<file path="config.mk">
export PLATFORM = asap7
export DESIGN_NAME = oam_dma_ctrl
export DESIGN_NICKNAME = d
export VERILOG_FILES = /design/src/rtl/oam_dma_ctrl.sv
export SDC_FILE = /design/constraint.sdc
export NUM_CORES = 1
export LEC_CHECK = 0
export BUFFER_PORTS_ARGS = -buffer_cell BUFx2_ASAP7_75t_R
export CORE_MARGIN = 1
export CORE_UTILIZATION = 50
export CORNER = TC
export DETAILED_ROUTE_END_ITERATION = 7
export PLACE_DENSITY_LB_ADDON = 0.08
export SLEW_MARGIN = 10
export SYNTH_ARGS = -nofsm -noshare
export SYNTH_HDL_FRONTEND = slang
export SYNTH_SLANG_ARGS = --single-unit
export TNS_END_PERCENT = 5
</file>
<file path="constraint.sdc">
# times in ps, capacitances in fF
create_clock -name clk -period 350 [get_ports clk]
set_input_delay 52.5 -clock clk [delete_from_list [all_inputs] [get_ports clk]]
set_output_delay 52.5 -clock clk [all_outputs]
set_load 5 [all_outputs]
</file>
<file path="src/rtl/oam_dma_ctrl.sv">
// oam_dma_ctrl: sprite DMA sequencer that stalls the CPU and copies a 256-byte page into OAM
module oam_dma_ctrl #(
  parameter int ADDR_WIDTH = 16,
  parameter int REG_WIDTH = 8,
  parameter logic [ADDR_WIDTH-1:0] TRIGGER_ADDR = 16'h4014,
  parameter int XFER_LEN = 256
) (
  input  logic                  clk,
  input  logic                  reset,
  input  logic [ADDR_WIDTH-1:0] cpu_addr,
  input  logic [REG_WIDTH-1:0]  cpu_din,
  input  logic                  cpu_we,
  output logic                  cpu_rdy,
  output logic [ADDR_WIDTH-1:0] mem_addr,
  output logic [REG_WIDTH-1:0]  mem_din,
  output logic                  mem_we,
  input  logic [REG_WIDTH-1:0]  mem_dout,
  output logic [7:0]            oam_addr,
  output logic [REG_WIDTH-1:0]  oam_data,
  output logic                  oam_we,
  output logic                  busy
);
  localparam logic [2:0] IDLE = 3'd0, HALT = 3'd1, ALIGN = 3'd2, READ = 3'd3, WRITE = 3'd4;
  logic [2:0] state, nxt;
  logic parity, trig, idle, wr;
  logic [7:0] page, idx, oam_addr_q;
  logic [REG_WIDTH-1:0] oam_data_q;
  assign idle = state == IDLE;
  assign wr = state == WRITE;
  assign trig = idle && cpu_we && cpu_addr == TRIGGER_ADDR;
  always_comb
    nxt = idle ? (trig ? HALT : IDLE) :
          state == HALT ? (parity ? ALIGN : READ) :
          state == ALIGN ? READ :
          state == READ ? WRITE :
          wr ? (idx == 8'(XFER_LEN - 1) ? IDLE : READ) : IDLE;
  always_ff @(posedge clk)
    if (reset) begin
      state <= IDLE;
      parity <= 1'b0;
      idx <= '0;
      page <= '0;
      oam_addr_q <= '0;
      oam_data_q <= '0;
    end else begin
      state <= nxt;
      parity <= ~parity;
      if (trig) begin
        page <= cpu_din[7:0];
        idx <= '0;
      end
      if (wr) begin
        idx <= idx + 8'd1;
        oam_addr_q <= idx;
        oam_data_q <= mem_dout;
      end
    end
  assign cpu_rdy = idle;
  assign busy = !idle;
  // During a transfer the memory port belongs to the DMA; CPU writes are dropped
  assign mem_addr = idle ? cpu_addr : ADDR_WIDTH'({page, idx});
  assign mem_din = cpu_din;
  assign mem_we = idle && cpu_we && !trig;
  assign oam_we = wr;
  assign oam_addr = wr ? idx : oam_addr_q;
  assign oam_data = wr ? mem_dout : oam_data_q;
endmodule
</file>
Yosys cells after proc, flatten, opt, wreduce, memory -nomap -nowiden. Index checks and enable logic that the tools add are counted.

Shifts and indexed selects: 0. $lt $le $gt $ge: 0. Add/sub/neg operators: 1. Eq/ne operators: 6. Multiply operators: 0. Div/mod/pow operators: 0. Reductions and logical operators: 7. Bitwise logic cells: 1. Mux-type cells: 13.

Operator list (count): 8-bit 2-to-1 mux (4); 16-bit by 15-bit == test with 1-bit output, second input constant (1); 16-bit 2-to-1 mux (1); 3-bit 2-to-1 mux (4); 8-bit by 1-bit adder with 8-bit output, second input constant (1); 8-bit == test, second input constant (1); 3-bit by 2-bit == test with 1-bit output, second input constant (2); 2-bit 2-to-1 mux (2); 3-bit by 1-bit == test with 1-bit output, second input constant (1); 3-bit == test, second input constant (1); 1-bit logical AND (3); 3-bit logical NOT (1); 1-bit logical NOT (2); 1-bit 2-to-1 mux (2); 2-bit nonzero test (1); 1-bit NOT (1).

Memories: 0. Bits in latches: 0. Input bits: 35. Logic and storage cells: 34. Output and inout port bits: 44. Memory bits (writable): 0. Register bits: 36. Bits in read-only memories: 0.

Depth between registers and ports, before layout. Gate-level depths: netlist of run 1.

Depth in word-level cells: 7. Depth in mapped cells: 8. Depth with buffers taken out: 6.

Worst setup path before layout of run 1. No wires, ideal clock.

Kind: reg2out. Start: register state[1]. End: output port oam_data[2]. Path slack: 55.4 ps. Data arrival time: 242.1 ps. Cell stages (with the launch flop): 8. Required time: 297.5 ps. Path buffers: 2. Cell sequence: DFFHQNx1 -> INVx1 -> OR3x1 -> BUFx3 -> INVx1 -> BUFx2 -> NOR2x1 -> AO21x1.

Cells in the longest elaborated chain, start to end: 2.

RTL lines: start, declared (RTL line 24) `logic [2:0] state, nxt;`; start signal, assigned (RTL line 46) `state <= nxt;`; 3-bit == test (RTL line 29) `assign wr = state == WRITE;`; 8-bit 2-to-1 mux; end, declared (RTL line 19) `output logic [REG_WIDTH-1:0] oam_data,`.

Every way passes these cells.

Worst setup path in the final report of run 1.
Start: register state[1]. End: output port mem_addr[0].

Cells in the longest elaborated chain, start to end: 2.

RTL lines: 3-bit logical NOT (RTL line 28) `assign idle = state == IDLE;`; 16-bit 2-to-1 mux (RTL line 61) `assign mem_addr = idle ? cpu_addr : ADDR_WIDTH'({page, idx});`; end, declared (RTL line 14) `output logic [ADDR_WIDTH-1:0] mem_addr,`.

Every way passes these cells.

==> results_dict.tcl, run 1 <==
set metrics [dict create \
    fmax_ghz 2.94 \
    syn2layout_area_growth_pct 25.3 \
    critPathSlowestCell "DFFHQNx1" \
    clock_latency_ps 52 \
    slowest_delay_ps 68 \
    ys_types 24 \
    final_area_sq_um 34.1 \
    final_cells 349 \
    num_rows 27 \
    synth_area_leader_cell "DFFHQNx1" \
    dp_hpwl_um 404 \
    r2r_cells 7 \
    grt_pass1_vias 1941 \
    initial_core_util_pct 50.8 \
    ys_seq_area_share_pct 38.6 \
    synthFlopType "DFFHQNx1" \
    detail_route.wl_per_cell_um 1.55 \
    finalHoldViolCount 0 \
    worstPathRequired_ps 298 \
    r2r_end "idx[2]$_SDFFE_PP0P_" \
    antenna_left 0 \
    ctsRootBufferMaster "BUFx2" \
    hold_depth 2 \
    finalSetupViolations 0 \
    cts_num_sinks 36 \
    crit_path_max_fanout 15 \
    fin_crit_ps 340 \
    n_antenna_cell 0 \
    grt_pass1_wl_um 841 \
    netlist_instances 224 \
    drc_errors 0 \
    worstSetupPathType "flop to output pin" \
    avgSynthCellArea_sq_um 0.121 \
    grt_max_degree 35 \
    dieArea_sq_um 87.9 \
    cp_num_buf_inv 3 \
    tns_ps 0 \
    synth_warnings 1 \
    path_delay_family "buffers and inverters" \
    synth_nets 259 \
    fin_skew_ps 4.74 \
    async_flop_share_pct 0 \
    ctsHoldBuffers 0 \
    drv_cap 0 \
    crit_path_start_kind "flop" \
    via_count 2099 \
    outcome "completed" \
    syn-cell-area_sq_um 27.2 \
    drt_iter0_drc 38 \
    p_leak_nw 34.6 \
    grt_use_total_pct 7.44 \
    tightest_slew_ps 78.5 \
    hold_path.class "primary input to flop" \
    io_pins 79 \
    final_nets 330 \
    dieHeight_um 9.37 \
    post-synth-top-count-cell "DFFHQNx1" \
    viasPerCell 6.01 \
    synth_area_leaders "DFFHQNx1 (39%), AND2x2 (10%), AO21x1 (9.3%)" \
    regArea_sq_um 10.5 \
    path_cells "BUFx3, AND3x1, BUFx4f, AND2x2, AO21x1, BUFx2" \
    worstReg2RegStart "state[1]$_SDFF_PP0_" \
    multi_input_area_sq_um 13.9 \
    finalWirelength_um 540 \
    synth_top_area_share_pct 38.6 \
    drive_gt1_share_pct 49.2 \
    numCtsBuffers 5 \
    first_pass_iters 3 \
    nFillCells 329 \
    end_kind "output pin" \
    clockBufferDepth 2 \
    hold_end "state[0]$_SDFF_PP0_" \
    max-vdd-ir-drop_uv 1720 \
    cp_data_arrival_time_ps 287 \
    p_per_area_mw_per_mm2 6340 \
    placed_cell_area_sq_um 33.1 \
    min-delay-start "reset" \
    cts.clk_slew.worst_paths_ps 31 \
    hold_ws_ps 8.70 \
    h-tree-depth 2 \
    dp.cells 340 \
    routabilityCongestion 0.531 \
    synth-seq-cells 36 \
    port_buffers 78 \
    synth.top_cells.by_count "DFFHQNx1 (36), AND2x2 (31), AO21x1 (29)" \
    dieWidth_um 9.37 \
    rsz0062_at_grt "yes" \
    cp_num_cells 6 \
    grt.overflow.total 0 \
    core_area_sq_um 53.5 \
    r2r_slack_ps 44 \
    slew_headroom_pct 75.5 \
    fin_crit_sh_pct 97.1 \
    tritoncts "built" \
    maxSlewViolCount 0 \
]
## registers in the layout, indices dropped and copies added (netlist names)
name,count
idx,8
oam_addr_q,8
oam_data_q,8
page,8
parity,1
state,3
## through the flow
step	setup slack [ps]	power, mW	util, %
after global routing	-1.66	0.222	63.6
after global placement	36.2	0.158	61.8
final	10.1	0.216	63.6
after detailed placement	34.5	0.158	61.8
after CTS	-0.520	0.217	62.9
after floorplan	55.4	0.145	-
## kinds of logic after synthesis
family	count (synthesis)	share of synthesized area, %
compound gates	58	21.4
flops	36	38.6
simple gates	89	29.7
buf+inv	41	10.3
## power by group
part | leakage [nW] | internal [mW] | switching [mW]
logic | 26.1 | 0.0136 | 0.0174
registers | 7.88 | 0.121 | 0.000186
clock network | 0.614 | 0.0250 | 0.0387
## layout make-up
cell class	count	share of cell area [%]
multi-input cells	147	40.8
flip-flops and latches	36	30.8
repair buffers	87	19.6
well taps	54	4.62
inverters	18	2.40
clock buffers	7	1.76
## what timing repair did
item | CTS | global route
setup buffers | 0 | 1
cloned | 0 | 1
endpoints found under the setup margin | 7 | 16
resized for setup | 2 | 9
## placed cells by master (no fill, tap or decap), drive strengths merged
cell type and n:
AND2 31, AND3 11, AND4 3, AO21 29, AO32 1, AOI21 9, BUF 94, DFFHQN 36
INV 18, NAND2 8, NOR2 21, NOR3 1, OA21 6, OA211 10, OAI21 3, OR2 2
OR3 4, OR4 5, OR5 3
## metal layers
layer  global-route usage (%)  routed length, um  up-vias
M2                       16.9                236     1047
M3                       13.2                219      131
M5                       3.14                 32        0
M7                          0                  0        -
M6                          0                  0        0
M4                       3.28                 51       39
M1                          -                  -      882
## worst max-delay path by stage
stage                                     end                start  slack (ps)
final                             mem_addr[0]  state[1]$_SDFF_PP0_          10
after global routing              mem_addr[1]  state[1]$_SDFF_PP0_          -2
after CTS                         oam_data[4]  state[1]$_SDFF_PP0_        -0.5
after detailed placement  idx[2]$_SDFFE_PP0P_          cpu_addr[3]          35
after global placement    idx[2]$_SDFFE_PP0P_          cpu_addr[3]          36
after floorplan                   oam_data[2]  state[1]$_SDFF_PP0_          55
(Power assumes the default switching activity.)
==> run 2, diff against run 1 <==
--- a/config.mk
+++ b/config.mk
@@ -6,8 +6,10 @@
 export NUM_CORES = 1
 export LEC_CHECK = 0
 export BUFFER_PORTS_ARGS = -buffer_cell BUFx2_ASAP7_75t_R
+export CELL_PAD_IN_SITES_DETAIL_PLACEMENT = 0
+export CELL_PAD_IN_SITES_GLOBAL_PLACEMENT = 1
 export CORE_MARGIN = 1
-export CORE_UTILIZATION = 50
+export CORE_UTILIZATION = 38
 export CORNER = TC
 export DETAILED_ROUTE_END_ITERATION = 7
 export PLACE_DENSITY_LB_ADDON = 0.08
==> results_dict.tcl, run 2 (same netlist as run 1, synthesis figures left out) <==
set metrics [dict create \
    worstPathRequired_ps 298 \
    hold_ws_ps 6.41 \
    via_count 2064 \
    finalHoldViolCount 0 \
    grt_use_total_pct 6.47 \
    grt_pass1_vias 2042 \
    cp_num_buf_inv 4 \
    detail_route.wl_per_cell_um 1.57 \
    maxSlewViolCount 0 \
    dpl_worst_slack_ps 32.3 \
    io_pins 79 \
    multi_input_area_sq_um 14.0 \
    first_pass_iters 3 \
    grt.overflow.total 0 \
    dp_hpwl_um 427 \
    p_per_area_mw_per_mm2 6340 \
    drv_cap 0 \
    outcome "completed" \
    hold_path.class "primary input to flop" \
    ctsHoldBuffers 0 \
    regArea_sq_um 10.5 \
    dp.cells 347 \
    num_rows 31 \
    syn2layout_area_growth_pct 27.4 \
    grt_max_degree 26 \
    slew_headroom_pct 77.7 \
    max-vdd-ir-drop_uv 1360 \
    mostFrequentLayoutCells "BUFx2 (67), DFFHQNx1 (36), AND2x2 (30)" \
    drt_iter0_drc 30 \
    dieArea_sq_um 109 \
    p_leak_nw 36.0 \
    cts.clk_slew.worst_paths_ps 35 \
    viasPerCell 5.78 \
    fmax_ghz 2.93 \
    wl_m3_um 225 \
    h-tree-depth 2 \
    fin_skew_ps 4.94 \
    drt-m2-wl_um 250 \
    path_delay_family "buffers and inverters" \
    mostFrequentLayoutCell "BUFx2" \
    tritoncts "built" \
    routabilityCongestion 0.510 \
    core_area_sq_um 70.5 \
    fin_crit_sh_pct 97.5 \
    final_area_sq_um 34.6 \
    finalWirelength_um 559 \
    final_cells 357 \
    worst_slack_ps 8.76 \
    crit_path_start_kind "flop" \
    finalSetupViolations 0 \
    grt_pass1_wl_um 919 \
    numCtsBuffers 5 \
    drc_errors 0 \
    dieHeight_um 10.5 \
    m4_length_um 53 \
    initial_core_util_pct 38.6 \
    crit_path_max_fanout 21 \
    tightest_slew_ps 71.4 \
    cp_data_arrival_time_ps 289 \
    end_kind "output pin" \
    cts_num_sinks 36 \
    nFillCells 424 \
    placed_cell_area_sq_um 33.3 \
    antenna_left 0 \
    port_buffers 78 \
    dieWidth_um 10.5 \
    n_antenna_cell 0 \
    report.power.total_uw 220 \
    worstSetupPathType "flop to output pin" \
    slowest_delay_ps 68 \
    rsz0062_at_grt "yes" \
    final_nets 329 \
    critPathSlowestCell "DFFHQNx1" \
    fin_crit_ps 341 \
    path_cells "INVx1, OR3x1, INVx2, BUFx12f, NOR2x1, AO21x1, BUFx3" \
    clockBufferDepth 2 \
    clock_latency_ps 53 \
    ctsRootBufferMaster "BUFx2" \
    drive_gt1_share_pct 49.5 \
]
-- run 2: changes by cell type in the layout (fill, tap and decap cells not counted), sizes merged --
cell  previous run  this run
BUF             94        93
INV             18        19
-- run 2: area by class of cell --
type | instances | share of cell area [%]
flip-flops and latches | 36 | 30.3
repair buffers | 86 | 19.9
multi-input cells | 147 | 40.3
well taps | 62 | 5.22
clock inverters | 1 | 0.210
clock buffers | 7 | 1.73
inverters | 18 | 2.36
-- run 2: where the power goes --
part           switching [mW]  internal, mW  total, mW
Sequential           0.000175         0.121      0.121
Clock                  0.0415        0.0261     0.0676
Combinational          0.0175        0.0135     0.0310
-- run 2: timing repair --
action | in CTS | in global routing
setup endpoints to repair | 18 | 25
setup buffers | 0 | 2
gates resized for setup | 6 | 18
pin swaps | 0 | 1
-- run 2: stage by stage --
stage | setup TNS (ps) | utilization, %
4_1_cts | 0 | 48.3
3_5_place_dp | 0 | 47.2
5_1_grt | -40.7 | 49.1
3_3_place_gp | 0 | 47.2
6_report | 0 | 49.1
2_1_floorplan | 0 | -
-- run 2: worst paths after layout --
check | slack [ps] | endpoint | cells after the start | from
setup / recovery | 9 | oam_data[0] | 7 | state[0]$_SDFF_PP0_
hold / removal | 6 | state[0]$_SDFF_PP0_ | 2 | reset
setup reg to reg | 51 | idx[2]$_SDFFE_PP0P_ | 6 | state[2]$_SDFF_PP0_
hold reg to reg | 59 | parity$_SDFF_PP0_ | 1 | parity$_SDFF_PP0_
-- run 2: worst register-to-register path, stage delays in order, from the launching register on --
cell,delay [ps]
DFFHQNx1,70
AND3x2,51
INVx2,24
OR5x1,46
BUFx3,41
AO32x1,47
AND2x2,19
-- run 2: per-layer routing --
metal / track usage, % / vias to the layer above / part of all wire [%]
M1: - / 881 / -
M2: 15.1 / 1029 / 45
M3: 11.3 / 115 / 40
M4: 2.90 / 39 / 9.5
M5: 2.49 / 0 / 5.2
M6: 0 / 0 / 0
M7: 0 / - / 0
==> run 3, diff against run 2 <==
--- a/config.mk
+++ b/config.mk
@@ -6,7 +6,7 @@
 export NUM_CORES = 1
 export LEC_CHECK = 0
 export BUFFER_PORTS_ARGS = -buffer_cell BUFx2_ASAP7_75t_R
-export CELL_PAD_IN_SITES_DETAIL_PLACEMENT = 0
+export CELL_PAD_IN_SITES_DETAIL_PLACEMENT = 1
 export CELL_PAD_IN_SITES_GLOBAL_PLACEMENT = 1
 export CORE_MARGIN = 1
 export CORE_UTILIZATION = 38
==> results_dict.tcl, run 3 (same netlist as run 1, synthesis figures left out) <==
set metrics [dict create \
    outcome "completed" \
    regArea_sq_um 10.5 \
    antenna_left 0 \
    io_pins 79 \
    worstPathRequired_ps 298 \
    cts.clk_slew.worst_paths_ps 32 \
    detail_route.wl_per_cell_um 1.71 \
    num_rows 31 \
    crit_path_max_fanout 11 \
    fin_crit_sh_pct 98.1 \
    crit_path_start_kind "flop" \
    tightest_slew_ps 71.6 \
    finalWirelength_um 612 \
    grt_max_degree 26 \
    drc_errors 0 \
    hold_path.class "primary input to flop" \
    fin_skew_ps 4.47 \
    h-tree-depth 2 \
    port_buffers 78 \
    nFillCells 538 \
    cts_num_sinks 36 \
    dpl_worst_slack_ps 31.0 \
    clock_latency_ps 52 \
    final_area_sq_um 34.6 \
    final_cells 357 \
    dieWidth_um 10.5 \
    grt_pass1_wl_um 987 \
    grt_use_total_pct 6.94 \
    n_antenna_cell 0 \
    fin_crit_ps 343 \
    numCtsBuffers 5 \
    dieHeight_um 10.5 \
    initial_core_util_pct 38.6 \
    p_leak_nw 36.0 \
    final_nets 329 \
    finalHoldViolCount 0 \
    dieArea_sq_um 109 \
    finalSetupViolations 0 \
    drv_cap 0 \
    syn2layout_area_growth_pct 27.3 \
    first_pass_iters 3 \
    mostFrequentLayoutCells "BUFx2 (69), DFFHQNx1 (36), AO21x1 (29), AND2x2 (29), NOR2x1 (21)" \
    mostFrequentLayoutCell "BUFx2" \
    slew_headroom_pct 77.6 \
    cp-startpoint "state[1]$_SDFF_PP0_" \
    ctsHoldBuffers 0 \
    grt.overflow.total 0 \
    viasPerCell 5.94 \
    slowest_delay_ps 70 \
    worst_slack_ps 6.65 \
    dp_hpwl_um 462 \
    p_per_area_mw_per_mm2 6250 \
    routabilityCongestion 0.510 \
    m4_length_um 51 \
    worstSetupPathType "flop to output pin" \
    ctsRootBufferMaster "BUFx2" \
    multi_input_area_sq_um 14.0 \
    via_count 2121 \
    min-delay-start "reset" \
    path_cells "INVx1, OR3x1, INVx2, BUFx6f, AND2x2, AOI21x1, BUFx3" \
    top_layer "M5" \
    drt-m2-wl_um 265 \
    clockBufferDepth 2 \
    rsz0062_at_grt "yes" \
    drt_iter0_drc 56 \
    placed_cell_area_sq_um 33.3 \
    grt_pass1_vias 2159 \
    wl_m3_um 266 \
    drive_gt1_share_pct 49.5 \
    dp.cells 347 \
    fin_util_pct 49.1 \
    max-vdd-ir-drop_uv 1270 \
    fmax_ghz 2.91 \
    cp_data_arrival_time_ps 291 \
    maxSlewViolCount 0 \
    tritoncts "built" \
    core_area_sq_um 70.5 \
    critPathSlowestCell "DFFHQNx1" \
    end_kind "output pin" \
    cts_setup_buffers 0 \
    hold_ws_ps 7.87 \
    worstReg2RegStart "state[2]$_SDFF_PP0_" \
]
run 3: repair_timing:
item / in CTS / in global routing
resized for setup: 6 / 22
endpoints found under the setup margin: 17 / 18
pin swaps: 0 / 1
gates cloned: 1 / 1
run 3: metal layers:
layer	up-vias	GRT usage, %
M7	-	0
M6	0	0
M5	0	2.56
M4	39	2.87
M3	114	13.0
M2	1087	15.5
M1	881	-
run 3: worst paths after layout:
path,cells past startpoint,slack [ps],end
max,7,7,oam_addr[6]
min,2,8,state[0]$_SDFF_PP0_
max reg2reg,6,46,idx[2]$_SDFFE_PP0P_
min reg2reg,1,62,parity$_SDFF_PP0_
run 3: through the flow:
step	power (mW)	setup TNS (ps)
after global placement	0.158	0
after detailed placement	0.158	0
after global routing	0.223	-60.2
final	0.216	0
after CTS	0.219	0
after floorplan	0.145	0
run 3: final cells by class:
cell class	instances	share of cell area [%]
Multi-Input combinational cell	147	40.5
Sequential cell	36	30.3
Timing Repair Buffer	86	19.8
Tap cell	62	5.22
Inverter	18	2.36
Clock buffer	8	1.81
run 3: worst max-delay path: cells and delay by family (launching register included):
kind / cells / cell delay [ps]
buffers and inverters: 4 / 91
AND/OR/NAND/NOR: 2 / 62
AO/OA/AOI/OAI: 1 / 11
flip-flops: 1 / 70
run 3: power breakdown:
group / leakage, nW / internal [mW] / switching [mW]
Combinational: 27.5 / 0.0135 / 0.0175
Clock: 0.614 / 0.0253 / 0.0390
Sequential: 7.88 / 0.121 / 0.000211
Total: 36.0 / 0.160 / 0.0567
